===== config.mk =====
export PLATFORM = ihp-sg13g2
export DESIGN_NAME = serial_pattern_generator
export DESIGN_NICKNAME = d
export VERILOG_FILES = /design/src/rtl/serial_pattern_generator.sv
export SDC_FILE = /design/constraint.sdc
export NUM_CORES = 1
export LEC_CHECK = 0
export ABC_CLOCK_PERIOD_IN_PS = 1500
export BUFFER_PORTS_ARGS = -buffer_cell sg13g2_buf_1
export CAP_MARGIN = 25
export CORE_MARGIN = 24
export CORE_UTILIZATION = 42
export CTS_CLUSTER_DIAMETER = 200
export DETAILED_ROUTE_END_ITERATION = 8
export PLACE_DENSITY = 0.63
export SLEW_MARGIN = 20
export SYNTH_ARGS = -nofsm -noshare
export SYNTH_HDL_FRONTEND = slang
export SYNTH_SLANG_ARGS = --single-unit

===== constraint.sdc =====
create_clock -name clock -period 1.5 [get_ports clock]
set_input_delay 0.3 -clock clock [delete_from_list [all_inputs] [get_ports clock]]
set_output_delay 0.3 -clock clock [all_outputs]
set_load 0.05 [all_outputs]

===== src/rtl/serial_pattern_generator.sv =====
// serial_pattern_generator
//   Parallel-to-serial transmitter for the bit-stream pattern path. A pattern
//   word is accepted through a valid/ready handshake and shifted out MSB first,
//   one bit per clock. With repeat_en held high the pattern restarts with no gap.
//
// Ports
//   clock      : single clock, all state updates on the rising edge
//   reset      : synchronous, active-high
//   load_valid : load request, accepted when load_ready is high
//   load_ready : high only while idle
//   load_data  : pattern word; bits [len-1:0] are sent, bit len-1 first
//   load_len   : number of bits to send (values above WIDTH clamp to WIDTH)
//   repeat_en  : sampled on the last-bit cycle; 1 restarts the pattern
//   abort      : synchronous stop back to idle, no done pulse
//   o          : serial data, 0 whenever o_valid is low
//   o_valid    : high while o carries a pattern bit
//   busy       : high in SHIFT and DONE
//   done       : one-cycle pulse after the last bit of a non-repeating pass
//
// State table
//   IDLE  | waiting for a load; load_ready=1
//   SHIFT | driving pattern bits on o, idx points at the bit on the line
//   DONE  | single-cycle completion pulse
module serial_pattern_generator #(
    parameter int WIDTH = 10,
    localparam int LW = $clog2(WIDTH + 1)
) (
    input  logic             clock,
    input  logic             reset,
    input  logic             load_valid,
    output logic             load_ready,
    input  logic [WIDTH-1:0] load_data,
    input  logic [LW-1:0]    load_len,
    input  logic             repeat_en,
    input  logic             abort,
    output logic             o,
    output logic             o_valid,
    output logic             busy,
    output logic             done
);

    typedef enum logic [1:0] {
        IDLE  = 2'd0,
        SHIFT = 2'd1,
        DONE  = 2'd2
    } state_t;

    state_t           state;
    logic [WIDTH-1:0] data_q;
    logic [LW-1:0]    len_q;
    logic [LW-1:0]    idx;

    logic [LW-1:0]    len_c;
    logic [LW-1:0]    len_c_m1;
    logic [LW-1:0]    len_q_m1;
    logic [LW-1:0]    idx_m1;

    always_comb begin
        len_c = load_len;
        if (load_len > LW'(WIDTH)) begin
            len_c = LW'(WIDTH);
        end
        len_c_m1 = len_c - LW'(1);
        len_q_m1 = len_q - LW'(1);
        idx_m1   = idx - LW'(1);
    end

    always_ff @(posedge clock) begin
        if (reset) begin
            state      <= IDLE;
            data_q     <= '0;
            len_q      <= '0;
            idx        <= '0;
            o          <= 1'b0;
            o_valid    <= 1'b0;
            busy       <= 1'b0;
            done       <= 1'b0;
            load_ready <= 1'b1;
        end else begin
            case (state)
                IDLE: begin
                    // abort outranks a simultaneous load request
                    if (load_valid && !abort) begin
                        data_q     <= load_data;
                        len_q      <= len_c;
                        busy       <= 1'b1;
                        load_ready <= 1'b0;
                        if (len_c != '0) begin
                            state   <= SHIFT;
                            idx     <= len_c_m1;
                            o       <= load_data[len_c_m1];
                            o_valid <= 1'b1;
                        end else begin
                            // empty pattern: nothing to shift, just report completion
                            state <= DONE;
                            done  <= 1'b1;
                        end
                    end
                end

                SHIFT: begin
                    if (abort) begin
                        state      <= IDLE;
                        o          <= 1'b0;
                        o_valid    <= 1'b0;
                        busy       <= 1'b0;
                        done       <= 1'b0;
                        load_ready <= 1'b1;
                    end else if (idx == '0) begin
                        if (repeat_en) begin
                            // wrap straight to the first bit so o_valid has no bubble
                            idx <= len_q_m1;
                            o   <= data_q[len_q_m1];
                        end else begin
                            state   <= DONE;
                            o       <= 1'b0;
                            o_valid <= 1'b0;
                            done    <= 1'b1;
                        end
                    end else begin
                        idx <= idx_m1;
                        o   <= data_q[idx_m1];
                    end
                end

                DONE: begin
                    // leaves after one cycle whether or not abort is asserted
                    state      <= IDLE;
                    o          <= 1'b0;
                    o_valid    <= 1'b0;
                    busy       <= 1'b0;
                    done       <= 1'b0;
                    load_ready <= 1'b1;
                end

                default: begin
                    state      <= IDLE;
                    o          <= 1'b0;
                    o_valid    <= 1'b0;
                    busy       <= 1'b0;
                    done       <= 1'b0;
                    load_ready <= 1'b1;
                end
            endcase
        end
    end

endmodule


===== ihp-sg13g2_excerpts/config.mk =====
# From ihp-sg13g2/config.mk (excerpt)
# A value set with ?= is a default, which the design's own settings replace.
export DONT_USE_CELLS += \
sg13g2_lgcp_1 \
sg13g2_sighold \
sg13g2_slgcp_1 \
sg13g2_dfrbp_2
export CORE_MARGIN ?= 17.5
export PLACE_DENSITY ?= 0.65
export MIN_ROUTING_LAYER    ?= Metal2
export MAX_ROUTING_LAYER    ?= Metal5

===== ihp-sg13g2_excerpts/tech.lef =====
# From ihp-sg13g2/lef/sg13g2_tech.lef (excerpt)
LAYER Metal1
  TYPE ROUTING ;
  DIRECTION HORIZONTAL ;
  PITCH 0.42 ;
  WIDTH 0.16 ;
END Metal1
LAYER Metal2
  TYPE ROUTING ;
  DIRECTION VERTICAL ;
  PITCH 0.48 ;
  WIDTH 0.20 ;
END Metal2
LAYER Metal3
  TYPE ROUTING ;
  DIRECTION HORIZONTAL ;
  PITCH 0.42 ;
  WIDTH 0.20 ;
END Metal3
LAYER Metal4
  TYPE ROUTING ;
  DIRECTION VERTICAL ;
  PITCH 0.48 ;
  WIDTH 0.20 ;
END Metal4
LAYER Metal5
  TYPE ROUTING ;
  DIRECTION HORIZONTAL ;
  PITCH 0.42 ;
  WIDTH 0.20 ;
END Metal5
# From ihp-sg13g2/lef/sg13g2_stdcell.lef (excerpt)
SITE CoreSite
  CLASS CORE ;
  SIZE 0.48 BY 3.78 ;
END CoreSite

===== ihp-sg13g2_excerpts/setRC.tcl =====
# From ihp-sg13g2/setRC.tcl (excerpt)
# kohm/um and pF/um, for estimates until the routed wires are extracted.
set_layer_rc -layer Metal2 -resistance 2.53519E-03 -capacitance 1.69121E-04
set_layer_rc -layer Metal3 -resistance 1.54329E-03 -capacitance 1.82832E-04
set_layer_rc -layer Metal4 -resistance 6.31424E-04 -capacitance 1.66454E-04
set_layer_rc -layer Metal5 -resistance 6.84051E-04 -capacitance 8.57431E-05
set_wire_rc -signal -resistance 2.07259E-03 -capacitance 1.73072E-04
set_wire_rc -clock -resistance 2.48603E-03 -capacitance 1.44812E-04

===== ihp-sg13g2_excerpts/cells.lib =====
/* An excerpt, not the whole library; the values are those that the flow read. Cells: for some kinds
   of gate, the type with the most total area after synthesis of the first run. Some cells of the
   worst setup path after layout of the first run are included. Delay tables are given for some arcs
   of that path, cut to the rows and columns near its slews and loads. Other cells, attributes and
   tables are omitted. */
/* ihp-sg13g2/lib/sg13g2_stdcell_typ_1p20V_25C.lib */
library (sg13g2_stdcell_typ_1p20V_25C) {
  delay_model : table_lookup;
  capacitive_load_unit (1,pf);
  leakage_power_unit : "1pW";
  time_unit : "1ns";
  voltage_unit : "1V";
  nom_temperature : 25;
  nom_voltage : 1.2;
  operating_conditions (sg13g2_stdcell_typ_1p20V_25C) {
    process : 1;
    temperature : 25;
    voltage : 1.2;
  }
  lu_table_template (TIMING_DELAY_7x7ds1) {
    variable_1 : input_net_transition;
    variable_2 : total_output_net_capacitance;
  }
  cell (sg13g2_a21oi_1) {
    area : 9.072;
    cell_leakage_power : 114.477;
    pin (Y) {
      direction : "output";
      function : "!((A1*A2)+B1)";
      timing () {
        related_pin : "A2";
        timing_sense : negative_unate;
        timing_type : combinational;
        cell_fall (TIMING_DELAY_7x7ds1) {
          index_1 ("0.0186, 0.0966, 0.174");
          index_2 ("0.001, 0.0234");
          values ( \
            "0.0437264, 0.138243", \
            "0.0725252, 0.175583", \
            "0.0914559, 0.207923" \
          );
        }
      }
    }
    pin (A1) {
      direction : "input";
      capacitance : 0.00301392;
      rise_capacitance : 0.00298592;
      fall_capacitance : 0.00304192;
    }
    pin (A2) {
      direction : "input";
      capacitance : 0.00304949;
      rise_capacitance : 0.00309582;
      fall_capacitance : 0.00300316;
    }
    pin (B1) {
      direction : "input";
      capacitance : 0.00287829;
      rise_capacitance : 0.0029488;
      fall_capacitance : 0.00280779;
    }
  }
  cell (sg13g2_buf_1) {
    area : 7.2576;
    pin (X) {
      direction : "output";
      function : "A";
      timing () {
        related_pin : "A";
        timing_sense : positive_unate;
        timing_type : combinational;
        cell_rise (TIMING_DELAY_7x7ds1) {
          index_1 ("0.0186, 0.0966");
          index_2 ("0.001, 0.0234, 0.039");
          values ( \
            "0.0497009, 0.115315, 0.158891", \
            "0.0829743, 0.149228, 0.192875" \
          );
        }
      }
    }
    pin (A) {
      direction : "input";
      capacitance : 0.00226339;
      rise_capacitance : 0.00229273;
      fall_capacitance : 0.00223405;
    }
  }
  cell (sg13g2_dfrbpq_1) {
    area : 48.9888;
    cell_leakage_power : 510.516;
    pin (Q) {
      direction : "output";
      function : "IQ";
      timing () {
        related_pin : "CLK";
        timing_sense : non_unate;
        timing_type : rising_edge;
        cell_fall (TIMING_DELAY_7x7ds1) {
          index_1 ("0.0186, 0.0966");
          index_2 ("0.0234, 0.039");
          values ( \
            "0.209118, 0.243731", \
            "0.246853, 0.281603" \
          );
        }
      }
    }
    pin (CLK) {
      direction : "input";
      capacitance : 0.00276968;
      rise_capacitance : 0.00296935;
      fall_capacitance : 0.00253673;
    }
    pin (D) {
      direction : "input";
      capacitance : 0.00141962;
      rise_capacitance : 0.00140953;
      fall_capacitance : 0.00142972;
    }
    pin (RESET_B) {
      direction : "input";
      capacitance : 0.00508666;
      rise_capacitance : 0.00509659;
      fall_capacitance : 0.00507838;
    }
    ff (IQ,IQN) {
      clear : "RESET_B'";
      clocked_on : "CLK";
      next_state : "D";
    }
  }
  cell (sg13g2_nand2_1) {
    area : 7.2576;
    cell_leakage_power : 81.2456;
    pin (Y) {
      direction : "output";
      function : "!(A*B)";
    }
    pin (A) {
      direction : "input";
      capacitance : 0.00288593;
      rise_capacitance : 0.00292764;
      fall_capacitance : 0.00284422;
    }
    pin (B) {
      direction : "input";
      capacitance : 0.00297812;
      rise_capacitance : 0.00309603;
      fall_capacitance : 0.0028602;
    }
  }
  cell (sg13g2_nor2_1) {
    area : 7.2576;
    cell_leakage_power : 82.9235;
    pin (Y) {
      direction : "output";
      function : "!(A+B)";
      timing () {
        related_pin : "B";
        timing_sense : negative_unate;
        timing_type : combinational;
        cell_rise (TIMING_DELAY_7x7ds1) {
          index_1 ("0.0186, 0.0966, 0.174");
          index_2 ("0.001, 0.0234");
          values ( \
            "0.0354437, 0.167884", \
            "0.0583183, 0.203188", \
            "0.0706742, 0.236449" \
          );
        }
      }
    }
    pin (A) {
      direction : "input";
      capacitance : 0.00304068;
      rise_capacitance : 0.00301218;
      fall_capacitance : 0.00306918;
    }
    pin (B) {
      direction : "input";
      capacitance : 0.00291906;
      rise_capacitance : 0.00299277;
      fall_capacitance : 0.00284534;
    }
  }
  cell (sg13g2_o21ai_1) {
    area : 9.072;
    cell_leakage_power : 126.64;
    pin (Y) {
      direction : "output";
      function : "!((A1+A2)*B1)";
      timing () {
        related_pin : "A1";
        timing_sense : negative_unate;
        timing_type : combinational;
        cell_rise (TIMING_DELAY_7x7ds1) {
          index_1 ("0.0966, 0.174");
          index_2 ("0.001, 0.0234, 0.039");
          values ( \
            "0.0953483, 0.256032, 0.363672", \
            "0.113884, 0.283765, 0.391799" \
          );
        }
      }
    }
    pin (A1) {
      direction : "input";
      capacitance : 0.00337155;
      rise_capacitance : 0.00346418;
      fall_capacitance : 0.00327892;
    }
    pin (A2) {
      direction : "input";
      capacitance : 0.0033406;
      rise_capacitance : 0.00352754;
      fall_capacitance : 0.00315366;
    }
    pin (B1) {
      direction : "input";
      capacitance : 0.00320963;
      rise_capacitance : 0.00329962;
      fall_capacitance : 0.00311964;
    }
  }
  cell (sg13g2_or4_1) {
    area : 14.5152;
    pin (X) {
      direction : "output";
      function : "(A+B+C+D)";
      timing () {
        related_pin : "B";
        timing_sense : positive_unate;
        timing_type : combinational;
        cell_fall (TIMING_DELAY_7x7ds1) {
          index_1 ("0.0186, 0.0966, 0.174");
          index_2 ("0.001, 0.0234, 0.039");
          values ( \
            "0.181325, 0.268258, 0.309495", \
            "0.207851, 0.294941, 0.336359", \
            "0.227657, 0.315357, 0.35701" \
          );
        }
      }
    }
    pin (A) {
      direction : "input";
      capacitance : 0.00258785;
      rise_capacitance : 0.00260102;
      fall_capacitance : 0.00257468;
    }
    pin (B) {
      direction : "input";
      capacitance : 0.00249715;
      rise_capacitance : 0.00253225;
      fall_capacitance : 0.00246206;
    }
    pin (C) {
      direction : "input";
      capacitance : 0.00246439;
      rise_capacitance : 0.00251537;
      fall_capacitance : 0.00241342;
    }
    pin (D) {
      direction : "input";
      capacitance : 0.00238229;
      rise_capacitance : 0.00248657;
      fall_capacitance : 0.00227801;
    }
  }
}

Yosys cells after proc, flatten, opt, wreduce, memory -nomap -nowiden
Cells that the tools add are included.
{ "op_classes": {"reduce_logical": 13, "magnitude_cmp": 4, "n_eq_ne": 9, "muxes": 43, "n_addsub": 3} }
{ "ops": {"columns": ["op", "count"], "rows": [
  ["4-bit two-way mux", 6],
  ["1-bit two-way mux", 22],
  ["4-bit by 5-bit < comparator with 1-bit output (second input constant)", 3],
  ["1-bit binary-select mux with 4-bit select", 3],
  ["4-bit by 1-bit subtractor with 4-bit output (second input constant)", 3],
  ["2-bit two-way mux", 5],
  ["2-bit inequality test (second input constant)", 5],
  ["1-bit case mux with 2 select lines", 5],
  ["3-bit inequality test (second input constant)", 3],
  ["4-bit case mux with 2 select lines", 1],
  ["4-bit AND reduction", 2],
  ["2-bit AND reduction", 3],
  ["5-bit AND reduction", 1],
  ["4-bit greater-than comparator (second input constant)", 1],
  ["4-bit logical NOT", 1],
  ["2-bit case mux with 2 select lines", 1],
  ["4-bit nonzero test", 1],
  ["3-bit AND reduction", 1],
  ["2-bit by 1-bit equality test with 1-bit output (second input constant)", 1],
  ["2-bit logical NOT", 1],
  ["2-bit nonzero test", 1],
  ["1-bit logical AND", 1],
  ["1-bit logical NOT", 1]
]} }
{ "totals": {"regBits": 25, "wordCells": 81, "output_inout_bits": 5} }

Depth between registers and ports, before layout
Gate-level depths: netlist of the first run.
{ "logic_depth": {"word_depth": 8, "ltp_mapped": 8, "mapped_depth_nobuf": 6} }

Least setup slack after synthesis of the first run
OpenSTA, ideal clock, no wires.
{ "synth_timing": {"path_type": "input to register", "start": "input port load_len[1]", "end": "register o", "t_required_ns": 1.376, "arrival_ns": 1.066, "stages": 7, "setup_slack_ns": 0.310, "path_cell_list": "buf_4 o21ai_1 o21ai_1 a221oi_1 nor4_1 nor2b_1 or4_1"} }
{ "synth_via": {"elab_chain_len": 8, "word_cells_on_any_way": 11, "cone_classes": "add/sub (1); order compare (1); eq/ne (1); mux (6); reduce/logical (2)"} }
{ "synth_lines": {"columns": ["item", "line", "text"], "rows": [
  ["start: declaration", "33", "input logic [LW-1:0] load_len,"],
  ["4-bit greater-than comparator", "60", "if (load_len > LW'(WIDTH)) begin"],
  ["4-bit two-way mux (*)", "60", null],
  ["4-bit by 1-bit subtractor with 4-bit output", "63", "len_c_m1 = len_c - LW'(1);"],
  ["1-bit binary-select mux with 4-bit select", "91", "o <= load_data[len_c_m1];"],
  ["1-bit two-way mux (not written as such)", "91", null],
  ["1-bit two-way mux", "88", "if (len_c != '0) begin"],
  ["1-bit two-way mux", "83", "if (load_valid && !abort) begin"],
  ["1-bit case mux with 2 select lines", "80", "case (state)"],
  ["end signal: assignment", "91", null],
  ["end signal: assignment", "113", "o <= data_q[len_q_m1];"],
  ["end signal: assignment", "122", "o <= data_q[idx_m1];"],
  ["end: declaration", "36", "output logic o,"]
]} }
Every way passes the cells marked *; elsewhere a longest branch is shown, timed or not. The select of a mux whose other input is x is not followed.
A chain may end at the register's enable or synchronous reset.

Worst setup path after layout of the first run
{ "layout_timing": {"start": "register idx[0]", "end": "register idx[0]"} }
{ "layout_via": {"elab_chain_len": 4, "word_cells_on_any_way": 7, "cone_classes": "add/sub (1); eq/ne (1); mux (3); reduce/logical (2)"} }
{ "layout_lines": {"columns": ["item", "line", "text"], "rows": [
  ["start: declaration", "51", "logic [LW-1:0] idx;"],
  ["start signal: assignment", "90", "idx <= len_c_m1;"],
  ["start signal: assignment", "112", "idx <= len_q_m1;"],
  ["start signal: assignment", "121", "idx <= idx_m1;"],
  ["4-bit by 1-bit subtractor with 4-bit output or 4-bit logical NOT (tied branches)", "65, 109", null],
  ["4-bit two-way mux", "109", "end else if (idx == '0) begin"],
  ["4-bit two-way mux", "102", "if (abort) begin"],
  ["4-bit case mux with 2 select lines", "80", null]
]} }
Parallel ways exist; a longest one is shown, timed or not. The select of a mux whose other input is x is not followed.

Cells and area after synthesis of the first run, for the excerpt's cell types
{ "synth_cells_by_type": {"columns": ["cell", "count", "area_um2"], "rows": [
  ["dfrbpq_1", 25, 1224.7],
  ["a21oi_1", 34, 308.4],
  ["nand2_1", 33, 239.5],
  ["o21ai_1", 16, 145.2],
  ["nor2_1", 15, 108.9],
  ["buf_1", 6, 43.5],
  ["or4_1", 3, 43.5],
  ["other types (27)", 87, 1026.9],
  ["all cells", 219, 3140.7]
]} }

Slew, load and delay along the final worst setup path of the first run
Extracted parasitics: loads include the wires, and delays are computed at the effective capacitance, not at the whole load.
{ "layout_launch": {"path_type": "register to register", "launch_clk_at_ns": 0.1915} }
{ "layout_path_arcs": {"columns": ["cell", "pins", "edges", "input_wire_delay_ns", "input_slew_ns", "fanout", "load_pF", "arc_delay_ns", "t_out_ns"], "rows": [
  ["dfrbpq_1", "CLK->Q", "rise->fall", 0.0000, 0.0453, 7, 0.0379, 0.2536, 0.4452],
  ["or4_1", "B->X", "fall->fall", 0.0005, 0.1212, 4, 0.0216, 0.2943, 0.7400],
  ["o21ai_1", "A1->Y", "fall->rise", 0.0003, 0.1067, 2, 0.0102, 0.1642, 0.9045],
  ["or2_2", "A->X", "rise->rise", 0.0001, 0.1355, 8, 0.0349, 0.1764, 1.0810],
  ["buf_1", "A->X", "rise->rise", 0.0005, 0.0832, 2, 0.0086, 0.0998, 1.1813],
  ["a21oi_1", "A2->Y", "rise->fall", 0.0001, 0.0455, 1, 0.0051, 0.0713, 1.2527],
  ["nor2_1", "B->Y", "fall->rise", 0.0000, 0.0717, 1, 0.0026, 0.0612, 1.3140]
]} }
{ "layout_capture": {"arrival_ns": 1.3140, "t_required_ns": 1.5723, "setup_slack_ns": 0.2583} }

==> results of run 1 <==
==> per-stage QoR <==
stage               hold slack [ps]  setup WS, ps
finish                          292           258
global route                    295           144
CTS                             293           249
detailed placement              278           130
global placement                277           146
floorplan                       286           310
==> cell families (layout without fill, tap and decap cells) <==
logic type	count (synthesis)	count (layout)
simple gates	103	103
compound gates	63	63
flops	25	25
buf+inv	19	53
xor+xnor	5	5
mux	3	3
other cells	1	25
==> critical path, cell delays in order (launching register included) <==
cell and delay, ps:
sg13g2_dfrbpq_1 250, sg13g2_or4_1 290, sg13g2_o21ai_1 160, sg13g2_or2_2 180, sg13g2_buf_1 100, sg13g2_a21oi_1 70
sg13g2_nor2_1 60
==> final cells by class <==
cell class | instances | area share
inverter | 5 | 0.00781
clock buffer | 5 | 0.0208
timing repair buffer | 40 | 0.0833
clock inverter | 3 | 0.00469
tie | 25 | 0.0521
multi-input combinational | 174 | 0.480
sequential | 25 | 0.351
==> final timing paths <==
path / to / slack (ps)
worst max-delay path: idx[0] / 260
worst min register to register: o_valid / 290
worst max register to register: idx[0] / 260
worst min-delay path: o_valid / 290
==> synthesized netlist by cell type (2+ instances only) <==
cell	n
sg13g2_a21oi_1	34
sg13g2_nand2_1	33
sg13g2_dfrbpq_1	25
sg13g2_o21ai_1	16
sg13g2_nor2_1	15
sg13g2_nor2b_1	11
sg13g2_nand2b_1	8
sg13g2_nand3_1	7
sg13g2_a221oi_1	6
sg13g2_buf_1	6
sg13g2_inv_1	5
sg13g2_nor3_1	5
sg13g2_or2_1	5
sg13g2_a21o_1	4
sg13g2_and2_1	4
sg13g2_buf_4	4
sg13g2_xnor2_1	4
sg13g2_nand3b_1	3
sg13g2_nor4_1	3
sg13g2_or4_1	3
sg13g2_a22oi_1	2
sg13g2_buf_8	2
sg13g2_mux2_1	2
sg13g2_nand2_2	2
==> per-layer routing <==
| layer | share of wire | wire, um | up-vias | track usage |
|---|---|---|---|---|
| Metal1 | - | - | 870 | - |
| Metal2 | 0.53 | 3260 | 718 | 0.119 |
| Metal3 | 0.45 | 2790 | 38 | 0.0785 |
| Metal4 | 0.025 | 155 | 0 | 0 |
| Metal5 | 0 | 0 | - | 0 |
==> sequential cells by signal (all words and copies together), names as in the netlist <==
register    flops
busy            1
data_q         10
done            1
idx             4
len_q           4
load_ready      1
o               1
o_valid         1
state           2
==> power by group through the flow <==
stage	Sequential (W)	Combinational (W)	Clock [W]
floorplan	0.00106	0.000352	0
global placement	0.00105	0.000413	0
detailed placement	0.00105	0.000414	0
CTS	0.00104	0.000416	0.000286
global route	0.00104	0.000464	0.000308
finish	0.00104	0.000419	0.000275
==> results.ini, run 1 <==
[status]
run_status=completed

[layout]
layout_commonest_cell=sg13g2_buf_1
diodes=0
layout_common_cells=sg13g2_buf_1, sg13g2_a21oi_1, sg13g2_nand2_1
layoutNonFillerInstCount=277
register_area_sq_um=1220
flow.area_growth_from_synthesis_pct=11.0
num-nets-final=295
layout.cell_area.non_filler_sq_um=3490
drive_above_1_share=0.0361
fillers=485
multi_input_comb_area_sq_um=1670
post-route-util=0.485

[floorplan]
core_area_sq_um=7190
boundaryPins=24
dieArea_sq_um=18100
die_height_um=134
floorplan.initialDensity=0.437
fp.dieW_um=134
placement_rows=22
tapcell.inserted=0

[min_path]
hold_path_class=reg -> reg
min_delay_path_depth=2
hp-start=o_valid

[global_route]
grt_antenna_before_repair=0
grt_pass1_wl_um=9810
global_route.overflow_total=0
total_grt_usage=0.0483
grt_pass1_vias=1650
grt_start_max_net_pins=9

[yosys]
muxShareOfSynthArea=0.0237
share_of_the_synthesized_area_in_compound_gates_ao_oa_aoi_oai=0.200
synthesis.yosys.warnings=1
synth-main-ff-cell=sg13g2_dfrbpq_1
syn_area_sq_um=3140
synth_top_cells_by_area=sg13g2_dfrbpq_1, sg13g2_a21oi_1, sg13g2_nand2_1
post_synth.cell_area_avg_sq_um=14.3
synthXorXnorAreaFrac=0.0231
synth_simple_gate_area_frac=0.286
number_of_distinct_library_cells_after_synthesis=34
postSynthCellCount=219
synth_largest_type_area_fraction=0.390
synthDominantAreaCellType=sg13g2_dfrbpq_1
ys_seq_elements=25
combinational_family_with_the_most_area_after_synthesis=simple AND/OR/NAND/NOR gates
synth-seq-area-share=0.390

[power_and_ir_drop]
power.clock.fraction=0.159
powerDensity_nw_per_um2=497
share_seq_of_total_power=0.599
power.share.switching=0.255
peak_supply_drop_uv=3850
cellLeakagePower_nw=231
power.internal_w=0.00129
power_frac_comb=0.242
power_w=0.00173
netSwitchingPower_w=0.000441

[placed_design]
placed_wire_length_estimate_um=5100
place.port_buffers=23
place.gp.congestion=0.513
dpl_cell_area_sq_um=3400
dp.cells=269

[timing]
worst_slew_pin_slew_ps=236
setup_viol=0
finalWorstPathRequiredPeriod_ps=1240
pins_over_slew_limit=0
timing.slew.headroom=0.906
crit_share_post_route=0.828
drv_fanout=0
worst_clock_skew_ps=3.74
clock.fmax_mhz=805
grt_setup_unrepaired=no
hold_violations=0
setup_total_negative_slack_ps=0

[setup_path]
critPathLaunchType=register
worst_r2r_startpoint=idx[0]
critPathLaunch=idx[0]
critical_path_arrival_ps=1310
endpoint_kind=register
worst_r2r_path_depth=6
critical_path.max_fanout=8
worst_ep_required_time_ps=1570
path_class=reg -> reg

[routing]
detail_route.drc_violations=0
initialDrtViolationCount=77
firstDrtPassIters=4
wl_per_cell_um=22.4
dr_total_vias=1626
drt.antenna.violating_nets=0
via_per_inst=5.87
finalWirelength_um=6200

[clock_tree]
ctsHtreeMaxLevel=2
cts.reportedPaths.clkPinSlew_ps=50
cts.path.max_buffers=2
cts_tree=done
clk_root_buffer_cell=sg13g2_buf_4
cts_bufs_inserted=5
cts_sinks=25
post_cts_resize_count=0
ctsHoldBuffers=0
worstSkewPairLatency_ps=200
post-cts-setup-buffer-count=0

[flow_run]
drv_cap=0

(Power assumes the default switching activity.)
==> run 2: changes to the inputs <==
--- a/config.mk
+++ b/config.mk
@@ -5,14 +5,15 @@
 export SDC_FILE = /design/constraint.sdc
 export NUM_CORES = 1
 export LEC_CHECK = 0
-export ABC_CLOCK_PERIOD_IN_PS = 1500
+export ABC_AREA = 1
+export ABC_CLOCK_PERIOD_IN_PS = 1100
 export BUFFER_PORTS_ARGS = -buffer_cell sg13g2_buf_1
 export CAP_MARGIN = 25
 export CORE_MARGIN = 24
 export CORE_UTILIZATION = 42
 export CTS_CLUSTER_DIAMETER = 200
 export DETAILED_ROUTE_END_ITERATION = 8
-export PLACE_DENSITY = 0.63
+export PLACE_DENSITY = 0.66
 export SLEW_MARGIN = 20
 export SYNTH_ARGS = -nofsm -noshare
 export SYNTH_HDL_FRONTEND = slang
==> constraint.sdc (replaced) <==
create_clock -name clock -period 1.1 [get_ports clock]
set_input_delay 0.22 -clock clock [delete_from_list [all_inputs] [get_ports clock]]
set_output_delay 0.22 -clock clock [all_outputs]
set_load 0.05 [all_outputs]
==> run 2 against run 1 <==
  * The flow now finishes with violations (negative setup slack)
  * Count of clock-buffer cells in the layout did not move
  * Maximum frequency rose by 7.9%
  * Design area rose by 9.7%
  * Via count rose by 8.2%
  * Clock power rose by 40%
  * Critical path depth rose by 3
  * Highest routed layer is now Metal5
  * Synthesized area fell by 6.8%
==> results.ini, run 2 <==
[yosys]
synth-main-ff-cell=sg13g2_dfrbpq_1
synth-seq-area-share=0.419  ; +0.0285
synth_top_cells_by_count=sg13g2_nand2_1, sg13g2_inv_1, sg13g2_o21ai_1, sg13g2_a21oi_1, sg13g2_dfrbpq_1
number_of_distinct_library_cells_after_synthesis=26  ; -24%
postSynthCellCount=227  ; +3.7%
synth_top_cells_by_area=sg13g2_dfrbpq_1, sg13g2_nand2_1, sg13g2_o21ai_1
synth_most_common_cell=sg13g2_nand2_1
ys_seq_elements=25  ; unchanged
synthesis.yosys.warnings=1  ; unchanged
post_synth.cell_area_avg_sq_um=12.9  ; -10%
syn_area_sq_um=2930  ; -6.8%
synthDominantAreaCellType=sg13g2_dfrbpq_1
synth_largest_type_area_fraction=0.419  ; +0.0285

[global_route]
grt_antenna_before_repair=0  ; unchanged
grt_pass1_wl_um=9950  ; +1.4%
total_grt_usage=0.0501  ; +0.00174
grt_pass1_vias=1756  ; +6.4%
global_route.overflow_total=0  ; unchanged
grt_start_max_net_pins=9  ; unchanged

[power_and_ir_drop]
powerDensity_nw_per_um2=831  ; +67%
power_w=0.00318  ; +84%
cellLeakagePower_nw=186  ; -20%
peak_supply_drop_uv=6950  ; +80%

[clock_tree]
cts_sinks=25  ; unchanged
worstSkewPairLatency_ps=190  ; about the same
cts.path.max_buffers=2  ; unchanged
cts.reportedPaths.clkPinSlew_ps=50  ; about the same
ctsHtreeMaxLevel=2  ; unchanged
cts_bufs_inserted=5  ; unchanged
clk_root_buffer_cell=sg13g2_buf_4
cts_tree=done

[placed_design]
place.port_buffers=23  ; unchanged
place.gp.congestion=0.473  ; -7.8%
dp.cells=321  ; +19%
dp_worst_setup_slack_ps=-187  ; -317 ps
placed_wire_length_estimate_um=4790  ; -6.1%

[floorplan]
tapcell.inserted=0  ; unchanged
boundaryPins=24  ; unchanged
placement_rows=21  ; -4.5%
core_area_sq_um=6590  ; -8.3%
dieArea_sq_um=17300  ; -4.4%
floorplan.initialDensity=0.444  ; +0.00686
fp.dieW_um=131  ; -2.2%
die_height_um=131  ; -2.2%

[timing]
clock.fmax_mhz=869  ; +7.9%
setup_viol=6  ; +6
crit_share_post_route=1.05  ; +0.218
finalWorstPathRequiredPeriod_ps=1150  ; -90.8 ps
worst_clock_skew_ps=5.61  ; +1.87 ps
worst_slew_pin_slew_ps=223  ; -13.3 ps
drv_fanout=0  ; unchanged
pins_over_slew_limit=0  ; unchanged
grt_setup_unrepaired=yes
timing.slew.headroom=0.911  ; +0.00529
worst_hold_slack_ps=194  ; -97.8 ps
hold_violations=0  ; unchanged
setup_ws_ps=-50.9  ; -309 ps

[layout]
flow.area_growth_from_synthesis_pct=30.7
drive_above_1_share=0.0914  ; +0.0553
layout_commonest_cell=sg13g2_buf_1
largest_registers=data_q: 10 flops, idx: 4 flops, len_q: 4 flops
layoutNonFillerInstCount=339  ; +22%
largest_register_ff_count=10  ; unchanged
num-nets-final=357  ; +21%
layout_common_cells=sg13g2_buf_1, sg13g2_nand2_1, sg13g2_inv_1
regMostFlops=data_q
diodes=0  ; unchanged

[flow_run]
drv_cap=0  ; unchanged

[setup_path]
worst_r2r_path_depth=9  ; +3
worst_r2r_startpoint=idx[0]
critical_path.max_fanout=4  ; -4
critPathLaunch=idx[0]
worst-path-buf-inv=2  ; +1
cp_top_family=simple AND/OR/NAND/NOR gates
path_class=reg -> reg
critical_path_arrival_ps=1230  ; -80 ps
endpoint_kind=register
worstSetupPathDepth=9  ; +3
crit_path_cell_trace=nor2_2 -> buf_8 -> xnor2_1 -> buf_1 -> nand4_1 -> nor2b_1 -> a21oi_1 -> nor2b_1 -> a21oi_1
critPathLaunchType=register
worst_ep_required_time_ps=1180  ; -390 ps
crit_slowest_cell=sg13g2_dfrbpq_2
critical_path_s_largest_stage_delay_ps=210  ; -80 ps

[routing]
drt.antenna.violating_nets=0  ; unchanged
metal4_wirelength_um=272  ; +75%
dr_total_vias=1760  ; +8.2%
detail_route.drc_violations=0  ; unchanged
via_per_inst=5.19  ; -12%
finalWirelength_um=6020  ; -3.0%
metal3_length_um=2710  ; -2.8%
firstDrtPassIters=4  ; unchanged
initialDrtViolationCount=78  ; +1.3%
wl_per_cell_um=17.7  ; -21%
wirelength_metal2_um=3030  ; -7.0%

[status]
run_status=finished with violations
violations_in_the_final_reports=negative setup slack

[min_path]
hold_path_class=in -> reg
hp-start=load_data[2]
min_delay_path_depth=3  ; +1

run 2: changes by cell type in the layout (fill, tap and decap cells not counted), moves of 4 or more:
cell             delta
sg13g2_nor2b_1      -6
sg13g2_inv_1       +28
sg13g2_buf_2        +4
sg13g2_nand2_1     +10
sg13g2_a22oi_1      +4
sg13g2_nor2_2      +10
sg13g2_a221oi_1     -6
sg13g2_nor2_1       -5
sg13g2_buf_1       +37
sg13g2_a21oi_1      -8
sg13g2_nand2b_1     -4
sg13g2_o21ai_1     +16
sg13g2_or2_1        -5
run 2: layer usage:
| metal | vias up | share of wire | track usage |
|---|---|---|---|
| Metal1 | 959 | - | - |
| Metal2 | 749 | 0.50 | 0.121 |
| Metal3 | 50 | 0.45 | 0.0824 |
| Metal4 | 2 | 0.045 | 0.00132 |
| Metal5 | - | 0.0010 | 0 |
run 2: timing repair:
item / CTS / global route
endpoints found under the setup margin: 6 / 17
pin swaps: 7 / 1
setup buffers: 11 / 2
hold buffers: 0 / 0
resized for setup: 1 / 10
run 2: final timing paths:
| check | slack, ps | to |
|---|---|---|
| worst min register to register | 300 | done |
| worst max-delay path | -50 | o |
| worst max register to register | -50 | o |
| worst min-delay path | 190 | data_q[2] |
run 2: area by class of cell:
cell class,instances,area (sq um)
repair buffers,86,695
tie cells,25,181
multi-input cells,161,1440
clock inverters,3,16.3
fillers,395,2770
clock buffers,5,72.6
flip-flops and latches,25,1230
inverters,34,191
run 2: worst min-delay path, delay by kind of cell:
family	cells	cell delay, ps
buffers and inverters	2	90
AOI/OAI and AO/OA	1	50
run 2: power by group:
part	internal (W)	switching, W
logic	0.000540	0.000659
clock network	0.000177	0.000208
registers	0.00150	0.0000975
run 2: per-stage QoR:
step / setup TNS, ps / utilization / instance area [sq um]
2_1_floorplan: -121 / - / 3100
3_3_place_gp: -961 / 0.545 / 3590
3_5_place_dp: -1140 / 0.545 / 3590
4_1_cts: -48.2 / 0.574 / 3780
5_1_grt: -1050 / 0.580 / 3820
6_report: -207 / 0.580 / 3820
run 2: kinds of logic after synthesis:
kind of cell           after synthesis  share of synthesized area
AO/OA/AOI/OAI                       67                      0.214
other                                1                    0.00248
buffers and inverters               40                     0.0942
flip-flops                          25                      0.419
AND/OR/NAND/NOR                     91                      0.255
XOR/XNOR                             3                     0.0149
==> run 3: changes to the inputs <==
--- a/config.mk
+++ b/config.mk
@@ -9,11 +9,14 @@
 export ABC_CLOCK_PERIOD_IN_PS = 1100
 export BUFFER_PORTS_ARGS = -buffer_cell sg13g2_buf_1
 export CAP_MARGIN = 25
+export CORE_ASPECT_RATIO = 1.4
 export CORE_MARGIN = 24
 export CORE_UTILIZATION = 42
 export CTS_CLUSTER_DIAMETER = 200
 export DETAILED_ROUTE_END_ITERATION = 8
+export GPL_TIMING_DRIVEN = 0
 export PLACE_DENSITY = 0.66
+export REMOVE_ABC_BUFFERS = 1
 export SLEW_MARGIN = 20
 export SYNTH_ARGS = -nofsm -noshare
 export SYNTH_HDL_FRONTEND = slang
==> run 3 against run 2 <==
  * First-iteration DRC count increased by 120%
  * Critical endpoint unchanged
  * Critical path depth increased by 1
  * Sequential power about the same
  * Final cell count decreased by 2.7%
  * Register-to-register slack about the same
  * The run still ends with negative setup slack unresolved
  * Highest routed layer is now Metal4
==> results.ini, run 3 (synthesized netlist as in run 2, its figures left out) <==
[status]
run_status=finished with violations
violations_in_the_final_reports=negative setup slack

[min_path]
hp-start=load_data[6]
hold-path-endpoint=data_q[6]
hold_path_class=in -> reg
min_delay_path_depth=3  ; unchanged

[layout]
flow.area_growth_from_synthesis_pct=32.4
largest_register_ff_count=10  ; unchanged
layout_common_cells=sg13g2_buf_1, sg13g2_nand2_1, sg13g2_o21ai_1
largest_registers=data_q: 10 flops, idx: 4 flops, len_q: 4 flops
register_area_sq_um=1240  ; +0.74%
layout.cell_area.non_filler_sq_um=3870  ; +1.3%
multi_input_comb_area_sq_um=1480  ; +2.3%
regMostFlops=data_q
post-route-util=0.585  ; +0.00470
drive_above_1_share=0.170  ; +0.0783
fillers=393  ; -0.51%
diodes=0  ; unchanged
num-nets-final=348  ; -2.5%
layout_commonest_cell=sg13g2_buf_1

[timing]
grt_setup_unrepaired=yes
pins_over_slew_limit=0  ; unchanged
setup_ws_ps=-47.2  ; +3.63 ps
hold_violations=0  ; unchanged
timing.slew.headroom=0.912  ; +0.00104
drv_fanout=0  ; unchanged
clock.fmax_mhz=872  ; +0.32%
worst_slew_pin_slew_ps=220  ; -2.61 ps
worst_clock_skew_ps=3.09  ; -2.52 ps
setup_viol=6  ; unchanged
finalWorstPathRequiredPeriod_ps=1150  ; -3.63 ps
crit_share_post_route=1.04  ; -0.00330

[clock_tree]
clk_root_buffer_cell=sg13g2_buf_4
cts_tree=done
ctsHtreeMaxLevel=2  ; unchanged
cts_sinks=25  ; unchanged
cts.reportedPaths.clkPinSlew_ps=50  ; about the same
cts.path.max_buffers=2  ; unchanged
worstSkewPairLatency_ps=200  ; about the same
cts_bufs_inserted=5  ; unchanged

[floorplan]
tapcell.inserted=0  ; unchanged
core_area_sq_um=6620  ; +0.47%
placement_rows=25  ; +19%
fp.dieW_um=119  ; -9.8%
dieArea_sq_um=17400  ; +0.66%
floorplan.initialDensity=0.442  ; -0.00207
boundaryPins=24  ; unchanged
die_height_um=147  ; +12%

[routing]
wl_per_cell_um=20.3  ; +14%
finalWirelength_um=6690  ; +11%
drt.antenna.violating_nets=0  ; unchanged
via_per_inst=5.33  ; +2.6%
dr_total_vias=1758  ; -0.11%
firstDrtPassIters=4  ; unchanged
detail_route.drc_violations=0  ; unchanged
initialDrtViolationCount=169  ; +120%

[setup_path]
critical_path.reg2reg.endpoint=o
critical_path_s_largest_stage_delay_ps=200  ; about the same
path_class=reg -> reg
critical_path_arrival_ps=1230  ; about the same
worst_ep_required_time_ps=1180  ; about the same
crit_path_cell_trace=nor2_2 -> buf_2 -> xnor2_1 -> nand3_1 -> nand2b_1 -> nor2b_1 -> nor2b_1 -> a21oi_2 -> nor2b_1 -> a21oi_1
cpMostUsedCell=sg13g2_nor2b_1
critPathLaunchType=register
worst_r2r_startpoint=idx[0]
ff2ff_setup_slack_ps=-50  ; about the same
critical_path.max_fanout=3  ; -1
crit_slowest_cell=sg13g2_dfrbpq_2
endpoint_kind=register
worst_r2r_path_depth=10  ; +1

[power_and_ir_drop]
peak_supply_drop_uv=10800  ; +55%
powerDensity_nw_per_um2=858  ; +3.3%
cellLeakagePower_nw=187  ; +0.80%

[flow_run]
drv_cap=0  ; unchanged

[placed_design]
placed_wire_length_estimate_um=4610  ; -3.8%
dpl_cell_area_sq_um=3260  ; -9.4%
place.gp.congestion=0.469  ; -0.93%
place.port_buffers=23  ; unchanged

[global_route]
grt_pass1_vias=1742  ; -0.80%
global_route.overflow_total=0  ; unchanged
grt_start_max_net_pins=9  ; unchanged
grt_antenna_before_repair=0  ; unchanged
grt_pass1_wl_um=10400  ; +4.8%
total_grt_usage=0.0533  ; +0.00323

[run 3: cell types whose count changed in the layout (fill, tap and decap cells not counted), moves of 5 or more]
cell | before | now
sg13g2_inv_1 | 36 | 31
sg13g2_dfrbpq_2 | 1 | 6
sg13g2_dfrbpq_1 | 24 | 19
sg13g2_buf_2 | 4 | 11
sg13g2_buf_1 | 77 | 61
[run 3: critical path, delay by kind of cell, from the launching register on]
kind,cells,cell delay [ps]
DFF,1,200
buffers and inverters,1,110
and+or+nand+nor,6,440
xor gates and xnor gates,1,150
AOI/OAI and AO/OA,2,140
[run 3: how the worst max path moves through the flow]
stage | start | to | slack, ps | cells past startpoint
2_1_floorplan | state[0] | data_q[1] | -480 | 10
3_3_place_gp | state[0] | len_q[2] | -1010 | 10
3_5_place_dp | state[1] | len_q[2] | -530 | 11
4_1_cts | len_q[0] | o | -40 | 9
5_1_grt | idx[0] | o | -150 | 10
6_report | idx[0] | o | -50 | 10
[run 3: routing by layer]
layer,global-route usage,vias to the layer above,routed length [um]
Metal3,0.0793,61,2660
Metal1,-,942,-
Metal4,0,0,290
Metal2,0.141,755,3740
Metal5,0,-,0
[run 3: timing repair]
action                                  4_1_cts  5_1_grt
setup buffers                                28       20
resized for setup                            28       21
pin swaps                                    13       24
endpoints found under the setup margin       21       21
hold buffers                                  0        0
[run 3: power breakdown]
part / internal (W) / switching (W) / total, W
Combinational: 0.000597 / 0.000731 / 0.00133
Clock: 0.000177 / 0.000215 / 0.000392
Sequential: 0.00150 / 0.000101 / 0.00160
Total: 0.00228 / 0.00105 / 0.00333
[run 3: area by class of cell]
cell class                 instances  share of cell area
multi-input combinational        161               0.381
sequential                        25               0.319
inverter                          34              0.0543
tie                               25              0.0468
timing repair buffer              77               0.176
clock buffer                       5              0.0187
clock inverter                     3             0.00422
[run 3: stage by stage]
stage | power, W | instances | setup WS, ps | hold WS [ps] | TNS, ps
floorplan | 0.00225 | 245 | -479 | 273 | -4560
global placement | 0.00245 | 268 | -1010 | 289 | -12120
detailed placement | 0.00250 | 278 | -535 | 292 | -6630
CTS | 0.00311 | 314 | -35.8 | 184 | -35.8
global route | 0.00352 | 330 | -145 | 182 | -1140
finish | 0.00333 | 330 | -47.2 | 192 | -162
